### config.mk
export PLATFORM = ihp-sg13g2
export DESIGN_NAME = keypad_scan_debounce
export DESIGN_NICKNAME = d
export VERILOG_FILES = /design/src/rtl/keypad_pkg.sv /design/src/rtl/keypad_tick_gen.sv /design/src/rtl/keypad_scan_debounce.sv
export SDC_FILE = /design/constraint.sdc
export NUM_CORES = 1
export LEC_CHECK = 0
export CAP_MARGIN = 30
export CORE_MARGIN = 24
export CORE_UTILIZATION = 60
export CTS_BUF_LIST = sg13g2_buf_8
export DETAILED_ROUTE_END_ITERATION = 8
export DONT_BUFFER_PORTS = 1
export GPL_ROUTABILITY_DRIVEN = 0
export PLACE_DENSITY = 0.9
export SLEW_MARGIN = 20
export SYNTH_ARGS = -nofsm -noshare
export SYNTH_HDL_FRONTEND = slang
export SYNTH_SLANG_ARGS = --single-unit
export TNS_END_PERCENT = 10
### constraint.sdc
create_clock -name clk -period 1.85 [get_ports clk]
set_input_delay 0.2775 -clock clk [delete_from_list [all_inputs] [get_ports clk]]
set_output_delay 0.2775 -clock clk [all_outputs]
set_load 0.02 [all_outputs]
### src/rtl/keypad_pkg.sv
// Shared types, constants and decode helpers for the keypad scanner.
// The optional auto-repeat feature is enabled by defining KEYPAD_REPEAT_EN.
package keypad_pkg;

    typedef enum logic [1:0] {
        SCAN     = 2'd0,
        DEBOUNCE = 2'd1,
        PRESSED  = 2'd2
    } keypad_state_t;

    // Row drive after reset: row 0 pulled low first.
    localparam logic [3:0] ROW_INIT = 4'b1110;

    // One column sample reduced to a key code; 'none' covers zero or several low columns.
    typedef struct packed {
        logic       none;
        logic [3:0] code;
    } key_sample_t;

    localparam key_sample_t KEY_NONE = '{none: 1'b1, code: 4'd0};

    typedef struct packed {
        logic       valid;
        logic [1:0] idx;
    } line_idx_t;

    // One-hot-low line vector to bit index; valid only when exactly one line is low.
    function automatic line_idx_t col_to_idx(input logic [3:0] lines);
        line_idx_t res;
        res.valid = 1'b1;
        res.idx   = 2'd0;
        case (lines)
            4'b1110: res.idx = 2'd0;
            4'b1101: res.idx = 2'd1;
            4'b1011: res.idx = 2'd2;
            4'b0111: res.idx = 2'd3;
            default: res.valid = 1'b0;
        endcase
        return res;
    endfunction

    // Keypad legend: row 0 / col 0 is key 15, row 3 / col 3 is key 0.
    function automatic logic [3:0] rc_to_code(input logic [1:0] r, input logic [1:0] c);
        return 4'd15 - {r, 2'b00} - {2'b00, c};
    endfunction

endpackage

### src/rtl/keypad_tick_gen.sv
// Row dwell counter: produces a one-cycle sample strobe every SCAN_DIV clocks.
module keypad_tick_gen #(
    parameter int SCAN_DIV = 250000
) (
    input  logic clk,
    input  logic rst,
    output logic strobe
);

    localparam int CW = (SCAN_DIV > 1) ? $clog2(SCAN_DIV) : 1;
    localparam logic [CW-1:0] LAST = CW'(SCAN_DIV - 1);

    logic [CW-1:0] cnt;

    assign strobe = (cnt == LAST);

    // Count up to the end of the dwell, then wrap to zero.
    always_ff @(posedge clk or negedge rst) begin
        if (!rst) begin
            cnt <= '0;
        end else if (strobe) begin
            cnt <= '0;
        end else begin
            cnt <= cnt + 1'b1;
        end
    end

endmodule

### src/rtl/keypad_scan_debounce.sv
// 4x4 keypad row scanner with press/release debouncing.
// key_valid is a one-cycle event with no back-pressure: the consumer must take
// key_code in the cycle key_valid is high; key_code stays stable until the next
// accepted press. Define KEYPAD_REPEAT_EN to re-emit key_valid while a key is held.
module keypad_scan_debounce
    import keypad_pkg::*;
#(
    parameter int SCAN_DIV         = 250000,
    parameter int DEBOUNCE_SAMPLES = 3,
    parameter int REPEAT_SAMPLES   = 50
) (
    input  logic          clk,
    input  logic          rst,
    input  logic          enable,
    input  logic [3:0]    keypad_col,
    output logic [3:0]    keypad_row,
    output logic [3:0]    key_code,
    output logic          key_valid,
    output logic          key_held,
    output keypad_state_t state_dbg
);

    localparam int DW = $clog2(DEBOUNCE_SAMPLES + 1);
    localparam logic [DW-1:0] DMAX = DW'(DEBOUNCE_SAMPLES);

    keypad_state_t state, state_n;
    logic [3:0]    col_meta, col_sync;
    logic [3:0]    row_n, cand, cand_n, code_n;
    logic [DW-1:0] match_cnt, match_n, match_inc;
    logic [DW-1:0] rel_cnt, rel_n, rel_inc;
    logic          held_n, emit, strobe;
    line_idx_t     col_idx, row_idx;
    key_sample_t   sample;

`ifdef KEYPAD_REPEAT_EN
    localparam int RW = $clog2(REPEAT_SAMPLES + 1);
    localparam logic [RW-1:0] RMAX = RW'(REPEAT_SAMPLES);
    logic [RW-1:0] rep_cnt, rep_n;
`endif

    keypad_tick_gen #(.SCAN_DIV(SCAN_DIV)) u_tick (
        .clk    (clk),
        .rst    (rst),
        .strobe (strobe)
    );

    assign state_dbg = state;

    // Two-flop synchronizer; idle lines read high (no key).
    always_ff @(posedge clk or negedge rst) begin
        if (!rst) begin
            col_meta <= 4'hF;
            col_sync <= 4'hF;
        end else begin
            col_meta <= keypad_col;
            col_sync <= col_meta;
        end
    end

    // Reduce the current row/column pair to a key sample.
    always_comb begin
        col_idx = col_to_idx(col_sync);
        row_idx = col_to_idx(keypad_row);
        sample  = KEY_NONE;
        if (col_idx.valid) begin
            sample = '{none: 1'b0, code: rc_to_code(row_idx.idx, col_idx.idx)};
        end
    end

    // Saturating increments keep the counters from wrapping.
    assign match_inc = (match_cnt == DMAX) ? DMAX : match_cnt + 1'b1;
    assign rel_inc   = (rel_cnt == DMAX) ? DMAX : rel_cnt + 1'b1;

    // Next-state logic: scan, confirm a press, then confirm its release.
    always_comb begin
        state_n = state;
        row_n   = keypad_row;
        cand_n  = cand;
        code_n  = key_code;
        match_n = match_cnt;
        rel_n   = rel_cnt;
        held_n  = key_held;
        emit    = 1'b0;
`ifdef KEYPAD_REPEAT_EN
        rep_n   = rep_cnt;
`endif
        case (state)
            SCAN: begin
                if (strobe) begin
                    if (!sample.none) begin
                        cand_n  = sample.code;
                        match_n = DW'(1);
                        if (DEBOUNCE_SAMPLES <= 1) begin
                            state_n = PRESSED;
                            code_n  = sample.code;
                            held_n  = 1'b1;
                            emit    = 1'b1;
                            match_n = '0;
                            rel_n   = '0;
`ifdef KEYPAD_REPEAT_EN
                            rep_n   = '0;
`endif
                        end else begin
                            state_n = DEBOUNCE;
                        end
                    end else begin
                        row_n = {keypad_row[2:0], keypad_row[3]};
                    end
                end
            end
            DEBOUNCE: begin
                if (strobe) begin
                    if (!sample.none && sample.code == cand) begin
                        match_n = match_inc;
                        if (match_inc == DMAX) begin
                            state_n = PRESSED;
                            code_n  = cand;
                            held_n  = 1'b1;
                            emit    = 1'b1;
                            match_n = '0;
                            rel_n   = '0;
`ifdef KEYPAD_REPEAT_EN
                            rep_n   = '0;
`endif
                        end
                    end else begin
                        state_n = SCAN;
                        match_n = '0;
                        row_n   = {keypad_row[2:0], keypad_row[3]};
                    end
                end
            end
            PRESSED: begin
                if (strobe) begin
                    if (sample.none) begin
                        rel_n = rel_inc;
`ifdef KEYPAD_REPEAT_EN
                        rep_n = '0;
`endif
                        if (rel_inc == DMAX) begin
                            state_n = SCAN;
                            held_n  = 1'b0;
                            rel_n   = '0;
                            row_n   = {keypad_row[2:0], keypad_row[3]};
                        end
                    end else begin
                        rel_n = '0;
`ifdef KEYPAD_REPEAT_EN
                        if (rep_cnt + 1'b1 == RMAX) begin
                            rep_n = '0;
                            emit  = 1'b1;
                        end else begin
                            rep_n = rep_cnt + 1'b1;
                        end
`endif
                    end
                end
            end
            default: begin
                state_n = SCAN;
                row_n   = ROW_INIT;
            end
        endcase
    end

    // State and datapath registers; key_valid lags the confirming strobe by one cycle.
    always_ff @(posedge clk or negedge rst) begin
        if (!rst) begin
            state      <= SCAN;
            keypad_row <= ROW_INIT;
            cand       <= 4'd0;
            key_code   <= 4'd0;
            match_cnt  <= '0;
            rel_cnt    <= '0;
            key_held   <= 1'b0;
            key_valid  <= 1'b0;
`ifdef KEYPAD_REPEAT_EN
            rep_cnt    <= '0;
`endif
        end else begin
            state      <= state_n;
            keypad_row <= row_n;
            cand       <= cand_n;
            key_code   <= code_n;
            match_cnt  <= match_n;
            rel_cnt    <= rel_n;
            key_held   <= held_n;
            key_valid  <= emit & enable;
`ifdef KEYPAD_REPEAT_EN
            rep_cnt    <= rep_n;
`endif
        end
    end

endmodule

==> impl_metrics.ini, run 1 <==
[outcome]
outcome = finished clean

[setup_path]
cp-start-kind = flip-flop
reg2reg_slack_ps = 210
worstPathMaxFanout = 8
worst-setup-path-type = flip-flop to flip-flop
endpoint_kind = flip-flop
cp.required_ps = 1900
critPathArrivalTime_ps = 1700

[timing]
finalSetupViolations = 0
finalCriticalPeriod_ps = 1640
setup_ws_ps = 206
finalMaxSlewViolations = 0
hold_violations = 0
slew_headroom_pct = 83.3
max_freq_mhz = 608
post-route-period-util_pct = 88.9
worstMarginPinSlew_ps = 419
finalClockSkew_ps = 3.84
rsz0062_at_grt = false
drv_fanout = 0
final.setup.tns_ps = 0

[global_route]
grt_pass1_wl_mm = 10.1
grt_antenna_before_repair = 0
grt_util_all_layers_pct = 5.19
globalRouteOverflowTotal = 0
gr-usage-metal2_pct = 13.6
grt_pass1_vias = 1630
grt_max_degree = 47
top_usage_layer = Metal2
grt_use_metal4_pct = 0
grt_use_metal3_pct = 7.81

[die]
design.die.area_um2 = 17200
pin_count = 19
die_h_um = 131
n_tap_cell = 0
initial_core_util_pct = 63.1
die_width_um = 131
placementRows = 21
core_area_um2 = 6590

[drt]
drt_iter0_drc = 117
drtPass1Iterations = 4
drt-total-wl_mm = 6.02
num_vias = 1626
ant_nets = 0
wl_per_cell_um = 24.5
wl_metal4_um = 154
metal3WireLength_mm = 2.53
drc_errors = 0
wl_metal2_mm = 3.34
routed_via_density = 6.61

[yosys]
yosys_warnings = 1
synthesis.area_um2 = 4160
syn_inst = 236
syn_avg_cell_area_um2 = 17.6
synth-seq-cells = 46
syn_nets = 243
ys_seq_area_share_pct = 54.2
synth_cell_types = 31
synthFlopType = dfrbpq_1

[cts]
hold_buffers = 0
post_cts_resized = 0
htree_num_levels = 3
cts_tree = done
cts_buffers = 9
cts_root_buffer = buf_8
postCtsSetupBuffers = 0
path_clk_slew_ps = 30
clk_path_buf_depth = 2
clk_latency_ps = 170
clock-sinks = 46

[place]
place_ws_ps = 230
hpwl_mm = 4.42
io_buffers = 0

[cells_and_area]
final_cell_mix = 46 x dfrbpq_1, 25 x inv_1, 17 x xnor2_1, 17 x nor3_1, 17 x nor2_1
drive_gt1_share_pct = 5.69
antenna_cells = 0
area_delta_synth_final_pct = 4.89
final_core_util_pct = 66.2
final_common_cell = dfrbpq_1
nets = 253

[run]
max_cap_violations = 0

[pwr]
powerDensity_nw_per_um2 = 452
vdd_drop_max_mv = 5.92
p_leak_nw = 162

[min_path]
hold_path_class = primary input to flip-flop
## registers in the layout, indices dropped and copies added, names as in the netlist
register and cells:
rel_cnt 2, match_cnt 2, key_valid 1, key_held 1, col_meta 4, keypad_row 4, key_code 4, col_sync 4
state_dbg 2, cand 4, u_tick.cnt 18
## cells in the mapped netlist (2+ instances only)
| master | instances | area share (%) |
|---|---|---|
| and2_1 | 3 | 0.65 |
| xnor2_1 | 17 | 5.9 |
| mux2_1 | 6 | 2.6 |
| nor4_2 | 2 | 1.0 |
| o21ai_1 | 16 | 3.5 |
| nand2b_1 | 5 | 1.1 |
| buf_1 | 5 | 0.87 |
| a21o_1 | 4 | 1.2 |
| or2_1 | 3 | 0.65 |
| nor2_1 | 17 | 3.0 |
| or4_1 | 3 | 1.0 |
| a221oi_1 | 6 | 2.1 |
| nand3b_1 | 2 | 0.61 |
| nor4_1 | 6 | 1.6 |
| dfrbpq_1 | 46 | 54 |
| a21oi_1 | 13 | 2.8 |
| xor2_1 | 5 | 1.7 |
| nand3_1 | 6 | 1.3 |
| nand4_1 | 7 | 1.8 |
| inv_1 | 23 | 3.0 |
| nor3_1 | 17 | 3.7 |
| buf_2 | 3 | 0.65 |
| nand2_1 | 13 | 2.3 |
## stage by stage
step / instances / power, mW / hold slack (ps) / instance area (um2)
floorplan: 236 / 1.38 / 184 / 4160
global placement: 235 / 1.38 / 184 / 4140
detailed placement: 235 / 1.38 / 184 / 4140
CTS: 246 / 1.98 / 139 / 4360
global route: 246 / 2.03 / 131 / 4360
finish: 246 / 1.97 / 154 / 4360
## area by class of cell
type / count / area (um2)
inverters: 23 / 125
repair buffers: 8 / 58.1
clock buffers: 9 / 212
flip-flops and latches: 46 / 2250
clock inverters: 2 / 10.9
fillers: 309 / 2230
multi-input cells: 158 / 1700
## per-layer routing
metal / up-vias / part of all wire [%]
Metal1: 876 / -
Metal2: 717 / 55
Metal3: 33 / 42
Metal4: 0 / 2.6
Metal5: - / 0
## worst max-delay path, cell delays in order (launching register included)
cell and delay [ps]:
dfrbpq_1 240, inv_1 120, nor4_1 300, a21oi_2 150, or4_1 210, or4_1 330, mux2_1 170
## cells by family after synthesis
group	after synthesis	share of synthesized area, %
simple gates	89	20.4
compound gates	41	10.3
buf+inv	32	4.89
mux	6	2.62
xor+xnor	22	7.68
flops	46	54.2
## power breakdown
group | total [mW] | switching (mW) | internal (mW)
clock network | 0.599 | 0.239 | 0.360
registers | 1.35 | 0.00451 | 1.34
logic | 0.0262 | 0.0160 | 0.0103
total | 1.97 | 0.259 | 1.71
## final timing paths
kind	start	endpoint	depth (start not counted)
max	col_sync[2]$_DFF_PN1_	key_code[1]$_DFFE_PN0P_	6
min	keypad_col[3]	col_meta[3]$_DFF_PN1_	1
max reg2reg	col_sync[2]$_DFF_PN1_	key_code[1]$_DFFE_PN0P_	6
min reg2reg	col_meta[3]$_DFF_PN1_	col_sync[3]$_DFF_PN1_	0
max in group asynchronous	rst	cand[1]$_DFFE_PN0P_	0
min in group asynchronous	rst	u_tick.cnt[4]$_DFF_PN0_	0
Note: power is estimated with default switching activity, not from simulation.
==> run 2, diff against run 1 <==
ABC_AREA = 1   (was default)
PLACE_DENSITY = 0.91   (was 0.9)
==> run 2 against run 1 <==
Against the previous run:
- via count fell by 8.2%
- non-clock buffer count fell by 4
- total power fell by 1.5%
==> impl_metrics.ini, run 2 <==
[die]
core_area_um2 = 6060
initial_core_util_pct = 63.9
pin_count = 19
placementRows = 20
die_width_um = 128
n_tap_cell = 0
die_h_um = 128
design.die.area_um2 = 16500

[yosys]
synth_mux_area_share_pct = 1.87
synth_comb_area_leader = simple AND/OR/NAND/NOR gates
synth_xor_area_share_pct = 3.37
synthFlopType = dfrbpq_1
ys_seq_area_share_pct = 58.2
synth_cell_types = 21
synthesis.area_um2 = 3870
synth-simple-area-share_pct = 25.0
syn_nets = 242
yosys_warnings = 1
synth_top_cell_by_area = dfrbpq_1
ys_top_cells_by_count = 46 x dfrbpq_1, 38 x inv_1, 31 x nand2_1
synth-seq-cells = 46
synth.most_common_cell = dfrbpq_1
ys_top_cells_by_area = dfrbpq_1 58%, nand2_1 5.8%, inv_1 5.3%, nor2_1 4.3%, o21ai_1 3.7%
yosys.area.top_type_share_pct = 58.2
syn_avg_cell_area_um2 = 16.5
synth_compound_area_share_pct = 5.85
syn_inst = 235

[setup_path]
reg2reg_slack_ps = 180
worst-setup-path-type = flip-flop to flip-flop
r2r_end = u_tick.cnt[17]$_DFF_PN0_
startpoint = u_tick.cnt[0]$_DFF_PN0_
cp.required_ps = 1900
r2r_cells = 10
endpoint_kind = flip-flop
endpoint = u_tick.cnt[17]$_DFF_PN0_
worstPathMaxFanout = 5
cp-start-kind = flip-flop
reg2reg_from = u_tick.cnt[0]$_DFF_PN0_
critPathArrivalTime_ps = 1720

[pwr]
vdd_drop_max_mv = 4.39
p_leak_nw = 143
total_power_mw = 1.94
powerDensity_nw_per_um2 = 472

[drt]
drt_iter0_drc = 91
num_vias = 1492
wl_per_cell_um = 20.9
routed_via_density = 6.02
drtPass1Iterations = 4
ant_nets = 0
drt-total-wl_mm = 5.17
drc_errors = 0

[global_route]
grt_util_all_layers_pct = 4.67
grt_pass1_vias = 1426
globalRouteOverflowTotal = 0
grt_antenna_before_repair = 0
grt_max_degree = 47
grt_pass1_wl_mm = 8.48

[cells_and_area]
largest_register_ffs = 18
top_register = u_tick.cnt
final_cell_mix = 46 x dfrbpq_1, 40 x inv_1, 31 x nand2_1
final_common_cell = dfrbpq_1
antenna_cells = 0
nets = 255
drive_gt1_share_pct = 6.45
area_delta_synth_final_pct = 6.18

[cts]
clk_path_buf_depth = 2
clock-sinks = 46
cts_buffers = 9
htree_num_levels = 3
cts_root_buffer = buf_8
cts_tree = done
clk_latency_ps = 170
path_clk_slew_ps = 30

[timing]
hold_violations = 0
final.setup.tns_ps = 0
finalSetupViolations = 0
slew_headroom_pct = 90.7
finalMaxSlewViolations = 0
finalCriticalPeriod_ps = 1670
drv_fanout = 0
max_freq_mhz = 598
finalClockSkew_ps = 2.53
post-route-period-util_pct = 90.4
worstMarginPinSlew_ps = 233

[place]
hpwl_mm = 3.97
io_buffers = 0

[outcome]
outcome = finished clean

[run]
max_cap_violations = 0

[min_path]
hold_path_class = primary input to flip-flop
run 2: cell count changes after synthesis, sizes merged, moves of 6 or more:
cell and change:
inv +15, a221oi -6, nand2 +19, nand3 +9, buf -7, xnor2 -10
run 2: worst min path at each step:
| stage | startpoint | endpoint | slack, ps | cells after the start |
|---|---|---|---|---|
| floorplan | col_meta[0]$_DFF_PN1_ | col_sync[0]$_DFF_PN1_ | 180 | 0 |
| global placement | col_meta[3]$_DFF_PN1_ | col_sync[3]$_DFF_PN1_ | 180 | 0 |
| detailed placement | col_meta[1]$_DFF_PN1_ | col_sync[1]$_DFF_PN1_ | 180 | 0 |
| CTS | keypad_col[2] | col_meta[2]$_DFF_PN1_ | 140 | 1 |
| global route | keypad_col[2] | col_meta[2]$_DFF_PN1_ | 130 | 1 |
| finish | keypad_col[2] | col_meta[2]$_DFF_PN1_ | 160 | 1 |
run 2: metal layers:
layer	GRT usage (%)	vias up	wire (um)
Metal4	0	0	129
Metal5	0	-	0
Metal2	11.9	639	2800
Metal3	7.34	29	2240
Metal1	-	824	-
run 2: report_power, final:
group,internal [mW],switching (mW),total [mW]
clock network,0.360,0.224,0.584
registers,1.34,0.00231,1.34
logic,0.00603,0.00815,0.0142
total,1.71,0.234,1.94
run 2: metrics by stage:
| stage | cell area (um2) | cells | setup WS, ps | util (%) | hold WS [ps] |
|---|---|---|---|---|---|
| floorplan | 3870 | 235 | 393 | - | 184 |
| global placement | 3870 | 235 | 279 | 63.9 | 184 |
| detailed placement | 3870 | 235 | 168 | 63.9 | 184 |
| CTS | 4100 | 246 | 153 | 67.6 | 143 |
| global route | 4110 | 248 | -16.2 | 67.9 | 133 |
| finish | 4110 | 248 | 177 | 67.9 | 156 |
run 2: cells by family after synthesis:
kind of cell	count (synthesis)
compound gates	25
xor+xnor	9
buf+inv	40
flops	46
mux	4
simple gates	111
run 2: layout make-up:
type,count,area [um2]
Clock inverter,2,10.9
Sequential cell,46,2250
Clock buffer,9,212
Multi-Input combinational cell,149,1400
Inverter,38,207
Timing Repair Buffer,4,30.8
Fill cell,283,1950
run 2: repair_timing:
item,4_1_cts,5_1_grt
hold buffers,0,0
resized for setup,0,0
setup buffers,0,2
setup endpoints to repair,0,4
run 2: worst max-delay path, cell delays in order (launching register included):
cell and delay [ps]:
dfrbpq_1 210, nand2_2 90, nor3_2 160, nand4_1 250, nor3_2 190, nand4_1 140
buf_2 120, nor3_2 130, nand3_1 120, nand2_1 50, nor2b_2 100
==> run 3, diff against run 2 <==
clock period = 1.75 ns   (was 1.85 ns; I/O delays follow)
==> run 3 against run 2 <==
Against the previous run:
- first-iteration DRC count shrank 7.7%
- die area is the same
- register-to-register slack lost 60 ps
==> impl_metrics.ini, run 3 (synthesis results as in run 2) <==
[pwr]
p_int_mw = 1.80
p_seq_share_pct = 69.0
powerDensity_nw_per_um2 = 500
p_leak_nw = 142
pwr-share-clk_pct = 30.2
vdd_drop_max_mv = 4.00
combinationalPowerShare_pct = 0.7
netSwitchingFraction_pct = 12.3
total_power_mw = 2.06
switchingPower_mw = 0.253

[timing]
slew_headroom_pct = 90.7
finalClockSkew_ps = 2.74
drv_fanout = 0
hold_violations = 0
max_freq_mhz = 613
post-route-period-util_pct = 93.2
finalSetupViolations = 0
worstMarginPinSlew_ps = 232
finalMaxSlewViolations = 0
finalCriticalPeriod_ps = 1630

[setup_path]
worstPathMaxFanout = 5
critPathArrivalTime_ps = 1680
endpoint_kind = flip-flop
cpPeakStageDelay_ps = 210
slowest_stage = dfrbpq_1
r2r_end = u_tick.cnt[17]$_DFF_PN0_
crit_buf_inv = 1
cp_common_cell = nor3_2
worst-setup-path-type = flip-flop to flip-flop
reg2reg_from = u_tick.cnt[0]$_DFF_PN0_
cp.required_ps = 1800
reg2reg_slack_ps = 120
r2r_cells = 10
path_cells = nand2_2, nor3_2, nand4_1, nor3_2, nand4_1, buf_2, nor3_2, nand3_1, nand2_1, nor2b_2
crit_family = simple AND/OR/NAND/NOR gates
cp-start-kind = flip-flop

[drt]
num_vias = 1558
wl_per_cell_um = 22.3
metal3WireLength_mm = 2.28
drt-total-wl_mm = 5.53
routed_via_density = 6.28
drt_iter0_drc = 84
drc_errors = 0
wl_metal2_mm = 3.03
wl_metal4_um = 199
drtPass1Iterations = 4
ant_nets = 0

[cells_and_area]
area_delta_synth_final_pct = 6.18
fillCellCount = 293
final_common_cell = dfrbpq_1
top_register = u_tick.cnt
final_core_util_pct = 67.9
final_cell_mix = 46 x dfrbpq_1, 40 x inv_1, 31 x nand2_1
largest_register_ffs = 18
nets = 255
antenna_cells = 0
drive_gt1_share_pct = 6.45

[global_route]
grt_antenna_before_repair = 0
grt_pass1_vias = 1471
globalRouteOverflowTotal = 0
grt_util_all_layers_pct = 4.89
grt_max_degree = 47
grt_pass1_wl_mm = 8.85

[place]
io_buffers = 0
hpwl_mm = 4.19

[cts]
clk_path_buf_depth = 2
clk_latency_ps = 170
cts_tree = done
htree_num_levels = 3
post_cts_resized = 0
path_clk_slew_ps = 30
cts_buffers = 9
cts_root_buffer = buf_8
clock-sinks = 46

[die]
pin_count = 19
die_h_um = 128
core_area_um2 = 6060
n_tap_cell = 0
placementRows = 20
initial_core_util_pct = 63.9
die_width_um = 128
design.die.area_um2 = 16500

[run]
max_cap_violations = 0

[min_path]
hold_depth = 1
hold_path_class = primary input to flip-flop
min_to = col_meta[3]$_DFF_PN1_
hold_start = keypad_col[3]

[outcome]
outcome = finished clean
-- run 3: cell counts in the layout (fill, tap and decap cells not counted) --
No cell type changed its count.
-- run 3: metrics by stage --
stage	worst slack, ps	setup TNS (ps)	hold WS, ps	area, um2	instances
CTS	127	0	133	4100	247
finish	120	0	143	4110	248
global placement	255	0	184	3880	236
global route	-14.1	-14.1	125	4110	248
floorplan	293	0	184	3870	235
detailed placement	137	0	184	3880	236
-- run 3: worst max path at each step --
stage | depth (start not counted) | from | to
3_3_place_gp | 9 | u_tick.cnt[0]$_DFF_PN0_ | u_tick.cnt[17]$_DFF_PN0_
2_1_floorplan | 9 | u_tick.cnt[0]$_DFF_PN0_ | u_tick.cnt[17]$_DFF_PN0_
4_1_cts | 9 | u_tick.cnt[0]$_DFF_PN0_ | u_tick.cnt[17]$_DFF_PN0_
3_5_place_dp | 9 | u_tick.cnt[0]$_DFF_PN0_ | u_tick.cnt[17]$_DFF_PN0_
6_report | 10 | u_tick.cnt[0]$_DFF_PN0_ | u_tick.cnt[17]$_DFF_PN0_
5_1_grt | 10 | u_tick.cnt[0]$_DFF_PN0_ | u_tick.cnt[17]$_DFF_PN0_
-- run 3: power by group through the flow --
| stage | Sequential (mW) | Combinational (mW) | Clock [mW] |
|---|---|---|---|
| after floorplan | 1.43 | 0.0127 | 0 |
| after global placement | 1.43 | 0.0143 | 0 |
| after detailed placement | 1.43 | 0.0152 | 0 |
| after CTS | 1.42 | 0.0152 | 0.641 |
| after global routing | 1.42 | 0.0172 | 0.673 |
| final | 1.42 | 0.0154 | 0.622 |
-- run 3: final cells by class --
type / count / area [um2] / share of cell area, %
Sequential cell: 46 / 2250 / 54.8
Inverter: 38 / 207 / 5.03
Timing Repair Buffer: 4 / 30.8 / 0.750
Clock buffer: 9 / 212 / 5.16
Clock inverter: 2 / 10.9 / 0.265
Multi-Input combinational cell: 149 / 1400 / 34.0
-- run 3: per-layer routing --
layer | part of all wire (%) | GRT usage, %
Metal5 | 0.16 | 0
Metal4 | 3.6 | 0.143
Metal3 | 41 | 7.31
Metal2 | 55 | 12.8
-- run 3: what timing repair did --
action	CTS	global route
endpoints found under the setup margin	0	2
hold buffers	0	0
setup buffers	0	1
-- run 3: worst register-to-register path: stages, from the launching register on --
cell and delay (ps):
dfrbpq_1 210, nand2_2 100, nor3_2 160, nand4_1 180
nor3_2 160, nand4_1 150, buf_2 120, nor3_2 140
nand3_1 140, nand2_1 50, nor2b_2 100
